File: config.mk
export PLATFORM = asap7
export DESIGN_NAME = ppu
export DESIGN_NICKNAME = d
export VERILOG_FILES = /design/src/rtl/ppu_pkg.sv /design/src/rtl/ppu_requant.sv /design/src/rtl/ppu.sv
export SDC_FILE = /design/constraint.sdc
export NUM_CORES = 1
export LEC_CHECK = 0
export ABC_AREA = 1
export BUFFER_PORTS_ARGS = -buffer_cell BUFx3_ASAP7_75t_R
export CAP_MARGIN = 5
export CORE_UTILIZATION = 30
export CORNER = BC
export CTS_BUF_LIST = BUFx16f_ASAP7_75t_R
export DETAILED_ROUTE_END_ITERATION = 10
export GPL_ROUTABILITY_DRIVEN = 0
export SETUP_SLACK_MARGIN = 30.0
export SYNTH_ARGS = -nofsm -noshare
export SYNTH_HDL_FRONTEND = slang
export SYNTH_SLANG_ARGS = --single-unit
export TNS_END_PERCENT = 1
File: constraint.sdc
# times in ps, capacitances in fF
create_clock -name clk -period 1566 [get_ports clk]
set_input_delay 313.2 -clock clk [delete_from_list [all_inputs] [get_ports clk]]
set_output_delay 313.2 -clock clk [all_outputs]
set_load 2 [all_outputs]
File: src/rtl/ppu_pkg.sv
// Shared types and constants for the post-processing unit.
package ppu_pkg;

    localparam int         PPU_LANES  = 4;
    localparam logic [7:0] PPU_PAD    = 8'h80;
    localparam logic [7:0] PPU_ZP_XOR = 8'h80;

    typedef enum logic {
        ST_COLLECT = 1'b0,
        ST_DRAIN   = 1'b1
    } ppu_state_e;

endpackage : ppu_pkg

File: src/rtl/ppu_requant.sv
// Combinational requantiser: optional ReLU, rounding arithmetic shift,
// int8 saturation and re-bias to offset-128 uint8.
module ppu_requant
    import ppu_pkg::*;
#(
    parameter int DATA_BITS  = 32,
    parameter int SHIFT_BITS = 5
) (
    input  logic [DATA_BITS-1:0]  psum,
    input  logic [SHIFT_BITS-1:0] scale,
    input  logic                  relu,
    output logic [7:0]            byte_out
);

    // Two guard bits keep the rounding add of a max-positive psum from overflowing.
    localparam int XW = DATA_BITS + 2;
    localparam logic signed [XW-1:0] SAT_MAX = XW'(127);
    localparam logic signed [XW-1:0] SAT_MIN = -XW'(128);

    logic signed [XW-1:0] x;
    logic signed [XW-1:0] y;
    logic        [7:0]    sat;

    always_comb begin
        x = {{2{psum[DATA_BITS-1]}}, psum};
        if (relu && x[XW-1]) begin
            x = '0;
        end
        if (scale != '0) begin
            x = x + (XW'(1) << (scale - 1'b1));
        end
        y = x >>> scale;
        if (y > SAT_MAX) begin
            sat = 8'h7F;
        end else if (y < SAT_MIN) begin
            sat = 8'h80;
        end else begin
            sat = y[7:0];
        end
        byte_out = sat ^ PPU_ZP_XOR;
    end

endmodule : ppu_requant

File: src/rtl/ppu.sv
// Post-processing unit: requantises PE partial sums and packs four
// offset-128 bytes per word for write-back as next-layer ifmap.
module ppu
    import ppu_pkg::*;
#(
    parameter int DATA_BITS  = 32,
    parameter int SHIFT_BITS = 5
) (
    input  logic                  clk,
    input  logic                  rst,
    input  logic                  cfg_valid,
    input  logic [SHIFT_BITS-1:0] cfg_scale,
    input  logic                  cfg_relu,
    input  logic [DATA_BITS-1:0]  psum_data,
    input  logic                  psum_valid,
    output logic                  psum_ready,
    input  logic                  flush,
    output logic [DATA_BITS-1:0]  ofmap_data,
    output logic                  ofmap_valid,
    input  logic                  ofmap_ready,
    output logic [15:0]           word_cnt
);

    localparam logic [DATA_BITS-1:0] PACK_IDLE = {PPU_LANES{PPU_PAD}};

    ppu_state_e            state_q, state_d;
    logic [1:0]            lane_q, lane_d;
    logic [DATA_BITS-1:0]  pack_q, pack_d;
    logic [SHIFT_BITS-1:0] scale_q;
    logic                  relu_q;
    logic [15:0]           word_cnt_q;
    logic [7:0]            req_byte;
    logic                  psum_fire;

    ppu_requant #(
        .DATA_BITS  (DATA_BITS),
        .SHIFT_BITS (SHIFT_BITS)
    ) u_requant (
        .psum     (psum_data),
        .scale    (scale_q),
        .relu     (relu_q),
        .byte_out (req_byte)
    );

    assign psum_fire   = psum_valid && (state_q == ST_COLLECT);
    assign psum_ready  = (state_q == ST_COLLECT);
    assign ofmap_valid = (state_q == ST_DRAIN);
    assign ofmap_data  = pack_q;
    assign word_cnt    = word_cnt_q;

    // NOTE: every signal driven here gets a default first, so no path leaves it unassigned and infers a latch.
    always_comb begin
        state_d = state_q;
        lane_d  = lane_q;
        pack_d  = pack_q;
        unique case (state_q)
            ST_COLLECT: begin
                if (psum_fire) begin
                    pack_d[{lane_q, 3'b000} +: 8] = req_byte;
                    lane_d = lane_q + 2'd1;
                    if (lane_q == 2'd3) begin
                        state_d = ST_DRAIN;
                    end
                end
                // The same-cycle element is stored before the flush is judged.
                if (flush && (psum_fire || lane_q != 2'd0)) begin
                    state_d = ST_DRAIN;
                    lane_d  = 2'd0;
                end
            end
            ST_DRAIN: begin
                if (ofmap_ready) begin
                    state_d = ST_COLLECT;
                    pack_d  = PACK_IDLE;
                end
            end
            default: state_d = ST_COLLECT;
        endcase
    end

    // NOTE: sequential state uses non-blocking assignments so all registers update from pre-edge values.
    always_ff @(posedge clk) begin
        if (rst) begin
            state_q    <= ST_COLLECT;
            lane_q     <= 2'd0;
            pack_q     <= PACK_IDLE;
            scale_q    <= '0;
            relu_q     <= 1'b0;
            word_cnt_q <= 16'd0;
        end else begin
            state_q <= state_d;
            lane_q  <= lane_d;
            pack_q  <= pack_d;
            // Config only changes on a word boundary so one word never mixes scales.
            if (cfg_valid && state_q == ST_COLLECT && lane_q == 2'd0) begin
                scale_q <= cfg_scale;
                relu_q  <= cfg_relu;
            end
            if (state_q == ST_DRAIN && ofmap_ready) begin
                word_cnt_q <= word_cnt_q + 16'd1;
            end
        end
    end

endmodule : ppu

==> results of run 1 <==
[report_power, final]
part           internal, mW  leakage, nW  total, mW  switching, mW
Sequential           0.0602         9.25     0.0616        0.00137
Combinational        0.0689         90.1      0.199          0.130
Clock                0.0589         3.47     0.0869         0.0280
Total                 0.188          103      0.347          0.159
[kinds of logic (layout without fill, tap and decap cells)]
kind of cell    Yosys count  after routing  synth area share, %
compound gates          532            532                 40.9
xor+xnor                 44             44                 4.76
fa+ha+maj                 3              3                0.315
buf+inv                 258            321                 9.87
flops                    57             57                 11.2
simple gates            486            486                 32.9
[worst paths after layout]
path         slack (ps)          start  cells after the start        endpoint
max                 741  psum_data[31]                     29  ofmap_data[19]
min                  37   word_cnt[11]                      1    word_cnt[11]
max reg2reg         845     scale_q[4]                     27  ofmap_data[19]
min reg2reg          37   word_cnt[11]                      1    word_cnt[11]
[metal layers]
| layer | vias up | GRT usage [%] | part of all wire, % |
|---|---|---|---|
| M1 | 4666 | - | - |
| M2 | 6446 | 18.9 | 42 |
| M3 | 542 | 15.4 | 48 |
| M4 | 69 | 1.43 | 7.0 |
| M5 | 2 | 1.40 | 2.5 |
| M6 | 0 | 0 | 0.027 |
| M7 | - | 0 | 0 |
[worst register-to-register path, delay by kind of cell (launching register included)]
family / cells / stage delay [ps]
buf+inv: 6 / 275
compound gates: 8 / 145
flops: 1 / 39
simple gates: 12 / 218
xor+xnor: 1 / 31
[per-stage QoR]
stage               instance area (sq um)  worst slack [ps]  power (mW)  hold slack [ps]  instances
finish                                160               741       0.347             37.2       1607
floorplan                             148               827       0.237             35.1       1380
CTS                                   160               745       0.347             36.9       1607
global placement                      156               700       0.259             36.4       1589
detailed placement                    157               712       0.261             36.2       1591
global route                          160               718       0.358             38.7       1607
[flip-flops by register name (all words and copies together) (netlist names)]
name,count
relu_q,1
word_cnt,16
ofmap_data,32
ofmap_valid,1
lane_q,2
scale_q,5
[cells in the final DEF (no fill, tap or decap), types with 11 or more instances in the layout]
cell      instances
AND2x2           38
AND3x1           29
AO21x1           40
AOI21x1         237
BUFx3            99
DFFHQNx1         56
INVx1           187
INVx2            17
NAND2x1         187
NAND3x1          50
NOR2x1          131
NOR2x2           11
NOR3x1           14
OA21x2           28
OAI21x1         212
XNOR2x2          12
XOR2x2           32
[final cells by class]
type                       count  area, sq um
fill                        2353          331
multi-input combinational   1065          117
sequential                    57         16.6
inverter                     204         9.29
timing repair buffer         101         9.01
tap                          164         4.78
clock buffer                  10         3.21
clock inverter                 6        0.365
==> impl_metrics.csv, run 1 <==
group,metric,value,unit
outcome,run_status,"finished clean",
clock_network,clk_path_buf_depth,2,
placed_design,dpl.hpwl,3190,microns
detailed_routing,m3_length,1800,microns
synth,syn_inst,1380,
synth,synth_area_leaders,"AOI21x1 (19%), OAI21x1 (17%), DFFHQNx1 (11%)",
detailed_routing,drc,0,
synth,avgSynthCellArea,0.107,sq um
clock_network,clk_latency,37,ps
floorplanning,rows,82,
critical_path,cp-start-kind,"input pin",
synth,netlist.top_cell.by_area,"AOI21x1",
critical_path,crit_top_cell,"NAND2x1",
timing,period_needed,825,ps
power,power.density,2170,nW/um^2
floorplanning,core_area,491,sq um
timing,setup_tns,0,ps
timing,fin_crit_sh,52.7,%
synth,synthArstFlopShare,0,%
detailed_routing,ant_nets,0,
timing,setup_viol,0,
clock_network,cts_made_buffers,9,
timing,timing.fmax,1.21,GHz
critical_path,cp_max_fo,26,
critical_path,slowest_stage,"AOI21x1",
placed_design,port_buffers,93,
synth,synthTopCellsByCount,"AOI21x1 (237), OAI21x1 (212), INVx1 (187), NAND2x1 (187), NOR2x1 (131)",
clock_network,clk_pin_slew,8,ps
synth,ys_seq_area_share,11.2,%
timing,rsz0062_at_grt,"no",
detailed_routing,vias,11725,
synth,synth-seq-cells,57,
global_route,grt_pass1_vias,10670,
floorplanning,io_pins,94,
final_layout,nNetsFinal,1483,
power,leakage,103,nW
detailed_routing,wl_m2,1590,microns
global_route,grt_usage,7.67,%
synth,netlist_area,148,sq um
critical_path,critPathRequiredTime,1587,ps
clock_network,cts-root-buf,"BUFx16f",
critical_path,path_delay_family,"simple AND/OR/NAND/NOR gates",
clock_network,htree_levels,3,
clock_network,postCtsSetupBuffers,0,
timing,finalClockSkew,3.22,ps
critical_path,cp-end-kind,"flip-flop",
power,peakVddDrop,986,uV
final_layout,antenna_cells,0,
detailed_routing,m4_length,261,microns
clock_network,cts_resized,0,
critical_path,path_class,"in2reg",
final_layout,final_layout_size_suffix_gt1_share,19.6,%
detailed_routing,routed_via_density,7.30,
clock_network,hold_buffers,0,
floorplanning,die-area,587,sq um
final_layout,syn_to_final_growth,8.11,%
critical_path,arrival,847,ps
clock_network,cts_tree,"done",
detailed_routing,post_drt_wl_per_cell,2.33,microns
synth,synth_top_cell_area_share,18.6,%
clock_network,clock_sinks,57,
timing,relSlewSlack,45.1,%
synth,yosys_most_used_dff,"DFFHQNx1",
synth,synth_warnings,1,
synth,synth.most_common_cell,"AOI21x1",
worst_hold_path,min_path_type,"reg2reg",
floorplanning,dieWidth,24.2,microns
synth,synth_nets,1425,
timing,drv_slew,0,
timing,hold_viol,0,
floorplanning,start_util,30.2,%
detailed_routing,routed_wl,3740,microns
synth,synth_cell_types,44,
global_route,overflow,0,
detailed_routing,drt_pre_antenna_iters,3,
job,timing.max_cap.violations,0,
global_route,grt_first_pass_wirelength,5760,microns
global_route,grt_max_degree,48,
detailed_routing,drt_iter0_drc,191,
timing,worst_pin_slew,176,ps
critical_path,slowest_delay,43,ps
critical_path,worst-path-buf-inv,6,
floorplanning,die_h,24.2,microns
final_layout,post-route-util,32.6,%
No activity file was read; power rests on OpenSTA's default activity.
==> inputs of run 2 (changes only) <==
==> constraint.sdc (replaced) <==
# times in ps, capacitances in fF
create_clock -name clk -period 850 [get_ports clk]
set_input_delay 170 -clock clk [delete_from_list [all_inputs] [get_ports clk]]
set_output_delay 170 -clock clk [all_outputs]
set_load 2 [all_outputs]
==> run 2 against run 1 <==
Net effect: via count down 0.51%; hold slack worse by 0.12 ps; design area down 0.11%; total power up 83%; sequential share of layout area about the same; non-clock buffer count unchanged; clock power up 84%; die area unchanged; global-route usage down 0.060 points; critical path type is now reg2reg; critical endpoint is now ofmap_data[1].
==> impl_metrics.csv, run 2 (synthesis results as in run 1) <==
group,metric,value,unit
outcome,run_status,"finished clean",
placed_design,pre_cts_slack,179,ps
power,leakage,103,nW
detailed_routing,m4_length,296,microns
critical_path,cp_max_fo,28,
detailed_routing,wl_m2,1550,microns
timing,fin_crit_sh,76.4,%
clock_network,cts_made_buffers,9,
final_layout,largest_reg_flops,32,
floorplanning,dieWidth,24.2,microns
detailed_routing,vias,11665,
clock_network,cts-root-buf,"BUFx16f",
detailed_routing,post_drt_wl_per_cell,2.31,microns
placed_design,dpl.hpwl,3190,microns
timing,worst_pin_slew,134,ps
critical_path,path_class,"reg2reg",
clock_network,clk_latency,37,ps
global_route,grt_pass1_vias,10506,
clock_network,htree_levels,3,
timing,finalClockSkew,3.42,ps
clock_network,hold_buffers,0,
timing,relSlewSlack,58.0,%
clock_network,clock_sinks,57,
timing,setup_tns,0,ps
timing,rsz0062_at_grt,"no",
global_route,grt_max_degree,37,
floorplanning,die-area,587,sq um
critical_path,critPathRequiredTime,872,ps
floorplanning,rows,82,
power,peakVddDrop,1820,uV
final_layout,finalInstanceArea,160,sq um
detailed_routing,drc,0,
final_layout,syn_to_final_growth,7.99,%
final_layout,nNetsFinal,1483,
final_layout,antenna_cells,0,
floorplanning,io_pins,94,
job,timing.max_cap.violations,0,
detailed_routing,drt_iter0_drc,192,
critical_path,slowest_stage,"DFFHQNx1",
final_layout,final_common_cell,"AOI21x1",
final_layout,layout_common_cells,"AOI21x1 (237), OAI21x1 (212), INVx1 (187), NAND2x1 (187), NOR2x1 (131)",
detailed_routing,m3_length,1800,microns
floorplanning,core_area,491,sq um
clock_network,postCtsSetupBuffers,0,
placed_design,placed_cells,1591,
detailed_routing,routed_via_density,7.26,
detailed_routing,drt_pre_antenna_iters,4,
detailed_routing,ant_nets,0,
timing,timing.fmax,1.54,GHz
critical_path,arrival,672,ps
placed_design,dpl_cell_area,157,sq um
global_route,grt_usage,7.62,%
timing,drv_slew,0,
critical_path,cp-end-kind,"flip-flop",
clock_network,cts_tree,"done",
global_route,overflow,0,
timing,setup_viol,0,
clock_network,clk_pin_slew,8,ps
placed_design,port_buffers,93,
clock_network,cts_resized,0,
timing,fin_ws,200,ps
timing,hold_viol,0,
clock_network,clk_path_buf_depth,2,
critical_path,cp-start-kind,"flip-flop",
critical_path,slowest_delay,82,ps
critical_path,worst-path-buf-inv,3,
critical_path,path_delay_family,"simple AND/OR/NAND/NOR gates",
power,total_power,0.636,mW
final_layout,instances_no_fill,1607,
floorplanning,die_h,24.2,microns
final_layout,final_layout_size_suffix_gt1_share,19.6,%
worst_hold_path,min_path_type,"reg2reg",
floorplanning,start_util,30.2,%
global_route,grt_first_pass_wirelength,5710,microns
timing,timing.hold.ws,37.0,ps
final_layout,post-route-util,32.6,%
power,power.density,3970,nW/um^2
detailed_routing,routed_wl,3710,microns
timing,period_needed,650,ps
-- run 2: cell count changes in the layout (fill, tap and decap cells not counted) --
cell,previous run,this run
BUFx10,1,0
BUFx3,99,101
BUFx6f,1,0
-- run 2: layer usage --
metal	up-vias	GRT usage [%]	share of wire (%)
M7	-	0	0
M6	0	0	0
M5	0	0.944	1.6
M4	51	1.53	8.0
M3	568	15.3	49
M2	6380	19.0	42
M1	4666	-	-
-- run 2: worst paths after layout --
| kind | from | end | slack [ps] | cells past startpoint |
|---|---|---|---|---|
| hold reg to reg | word_cnt[11] | word_cnt[11] | 37 | 1 |
| setup / recovery | scale_q[1] | ofmap_data[1] | 200 | 26 |
| hold / removal | word_cnt[11] | word_cnt[11] | 37 | 1 |
| setup reg to reg | scale_q[1] | ofmap_data[1] | 200 | 26 |
-- run 2: layout make-up --
class | count | area (sq um)
Fill cell | 2373 | 331
Timing Repair Buffer | 101 | 8.84
Sequential cell | 57 | 16.6
Clock inverter | 6 | 0.365
Inverter | 204 | 9.29
Multi-Input combinational cell | 1065 | 117
Tap cell | 164 | 4.78
Clock buffer | 10 | 3.21
-- run 2: report_power, final --
group          switching [mW]  internal (mW)
Combinational           0.233          0.124
Sequential            0.00794          0.111
Clock                  0.0514          0.109
Total                   0.293          0.343
==> inputs of run 3 (changes only) <==
==> constraint.sdc (replaced) <==
# times in ps, capacitances in fF
create_clock -name clk -period 572 [get_ports clk]
set_input_delay 114.4 -clock clk [delete_from_list [all_inputs] [get_ports clk]]
set_output_delay 114.4 -clock clk [all_outputs]
set_load 2 [all_outputs]
==> run 3 against run 2 <==
Net effect: first-iteration DRC count fell by 11%; die area did not move; critical path depth rose by 2; global-route usage rose by 0.15 points; utilization rose by 2.1 points; register-to-register slack got worse by 160 ps; non-clock buffer count rose by 93; hold slack got worse by 0.13 ps; sequential cell count did not move; critical path type is now in2reg; critical endpoint is now ofmap_data[18].
==> impl_metrics.csv, run 3 (synthesis results as in run 1) <==
group,metric,value,unit
critical_path,cp-start-kind,"input pin",
timing,hold_viol,0,
power,pwr-share-clk,23.4,%
power,intPower,0.529,mW
timing,timing.hold.ws,36.9,ps
timing,worst_pin_slew,125,ps
final_layout,antenna_cells,0,
floorplanning,rows,82,
detailed_routing,m3_length,1890,microns
detailed_routing,routed_wl,3860,microns
detailed_routing,drc,0,
global_route,grt_usage,7.76,%
global_route,overflow,0,
placed_design,dpl.hpwl,3260,microns
global_route,gr-max-usage-layer,"M2",
clock_network,htree_levels,3,
clock_network,clk_pin_slew,8,ps
detailed_routing,post_drt_wl_per_cell,2.27,microns
detailed_routing,wl_m2,1570,microns
job,timing.max_cap.violations,0,
final_layout,nNetsFinal,1576,
timing,period_needed,530,ps
critical_path,path_class,"in2reg",
placed_design,port_buffers,93,
final_layout,final_common_cell,"AOI21x1",
detailed_routing,m4_length,299,microns
global_route,use_m4,1.47,%
timing,relSlewSlack,61.0,%
detailed_routing,routed_via_density,7.17,
floorplanning,die-area,587,sq um
timing,rsz0062_at_grt,"no",
power,swShare,46.1,%
timing,setup_viol,0,
final_layout,final_layout_size_suffix_gt1_share,26.4,%
worst_hold_path,min_from,"word_cnt[11]",
floorplanning,io_pins,94,
critical_path,crit_start,"psum_data[31]",
power,p_comb_share,59.0,%
outcome,run_status,"finished clean",
final_layout,largest_reg_flops,32,
critical_path,arrival,551,ps
final_layout,syn_to_final_growth,15.0,%
detailed_routing,ant_nets,0,
critical_path,r2r-start,"scale_q[4]",
timing,finalClockSkew,3.37,ps
global_route,m2_usage,18.9,%
detailed_routing,vias,12193,
final_layout,nFillCells,2420,
worst_hold_path,min_path_type,"reg2reg",
final_layout,instances_no_fill,1700,
critical_path,reg2reg_depth,25,
clock_network,cts-root-buf,"BUFx16f",
power,leakage,115,nW
power,peakVddDrop,1900,uV
clock_network,clock_sinks,57,
critical_path,regToRegEndpoint,"ofmap_data[18]",
detailed_routing,drt_pre_antenna_iters,4,
critical_path,endpoint,"ofmap_data[18]",
global_route,grt_pass1_vias,10737,
global_route,grt_max_degree,36,
placed_design,placed_cells,1614,
timing,setup_tns,0,ps
clock_network,cts_tree,"done",
detailed_routing,drt_iter0_drc,170,
timing,drv_slew,0,
timing,fin_crit_sh,92.6,%
final_layout,layout_common_cells,"AOI21x1 (237), OAI21x1 (212), INVx1 (180), BUFx3 (179), NAND2x1 (176)",
clock_network,cts_made_buffers,9,
floorplanning,core_area,491,sq um
power,pwr-share-seq,17.5,%
critical_path,cp_max_fo,7,
critical_path,critPathRequiredTime,593,ps
critical_path,r2r_slack,45,ps
clock_network,clk_path_buf_depth,2,
global_route,grt_first_pass_wirelength,5820,microns
timing,timing.fmax,1.89,GHz
power,power_switching,0.452,mW
global_route,use_m3,15.7,%
power,power.density,5750,nW/um^2
floorplanning,die_h,24.2,microns
floorplanning,start_util,30.2,%
floorplanning,dieWidth,24.2,microns
critical_path,cp-end-kind,"flip-flop",
clock_network,clk_latency,37,ps
## run 3: changes by cell type in the layout (fill, tap and decap cells not counted), moves of 2 or more
cell / before / now
NOR2x2: 11 / 17
BUFx6f: 0 / 12
DFFHQNx2: 1 / 5
NAND2x1: 187 / 176
INVx1: 187 / 180
INVx5: 1 / 4
NAND2x2: 10 / 21
DFFHQNx1: 56 / 52
BUFx3: 101 / 179
INVx2: 17 / 22
BUFx4f: 0 / 2
NOR2x1: 131 / 125
## run 3: how the worst min path moves through the flow
stage	depth (start not counted)	slack, ps	to
3_3_place_gp	1	36	word_cnt[11]
3_5_place_dp	1	36	word_cnt[11]
6_report	1	37	word_cnt[11]
4_1_cts	1	37	word_cnt[11]
2_1_floorplan	1	35	word_cnt[11]
5_1_grt	1	39	word_cnt[11]
## run 3: power groups by stage
stage	combinational, mW	clock, mW	sequential (mW)
6_report	0.579	0.230	0.172
5_1_grt	0.602	0.237	0.172
4_1_cts	0.542	0.232	0.174
3_5_place_dp	0.539	0	0.177
3_3_place_gp	0.537	0	0.177
2_1_floorplan	0.476	0	0.173
## run 3: critical path, stage by stage
cell and delay [ps]:
BUFx3 12, NAND2x2 16, BUFx6f 19, AND2x2 14, INVx1 7, NOR2x1 16, NOR2x2 17, NAND2x1 18
INVx1 10, AOI21x1 13, BUFx3 20, INVx1 16, OAI21x1 19, NAND3x1 13, AOI21x1 15, OAI21x1 15
AOI21x1 17, OAI21x1 16, NAND2x1 20, OAI21x1 12, NAND2x1 13, NOR3x1 11, NAND2x1 11, NOR2x1 9
AOI21x1 24, BUFx10 27, OAI21x1 9, AOI21x1 11
## run 3: final cells by class
type                            instances  area [sq um]  area share, %
Multi-Input combinational cell       1065           118           69.4
Timing Repair Buffer                  194          17.8           10.5
Sequential cell                        57          16.7           9.79
Inverter                              204          9.39           5.51
Tap cell                              164          4.78           2.81
Clock buffer                            9          2.89           1.69
Clock inverter                          7         0.554          0.325
## run 3: timing repair
item	4_1_cts	5_1_grt
endpoints found under the setup margin	28	28
pin swaps	1	48
resized for setup	3	39
hold buffers	0	0
setup buffers	3	63
gates cloned	0	4
## run 3: stage by stage
stage / util (%) / area [sq um] / setup WS, ps / power, mW
floorplan: - / 148 / 31.6 / 0.649
global placement: 32.3 / 159 / 7.78 / 0.714
detailed placement: 32.3 / 159 / 5.66 / 0.716
CTS: 33.1 / 163 / 36.1 / 0.948
global route: 34.7 / 170 / 27.4 / 1.01
finish: 34.7 / 170 / 42.4 / 0.981
## run 3: layer usage
metal	vias up	share of wire, %
M7	-	0
M6	0	0
M5	0	2.7
M4	74	7.7
M3	563	49
M2	6705	41
M1	4851	-
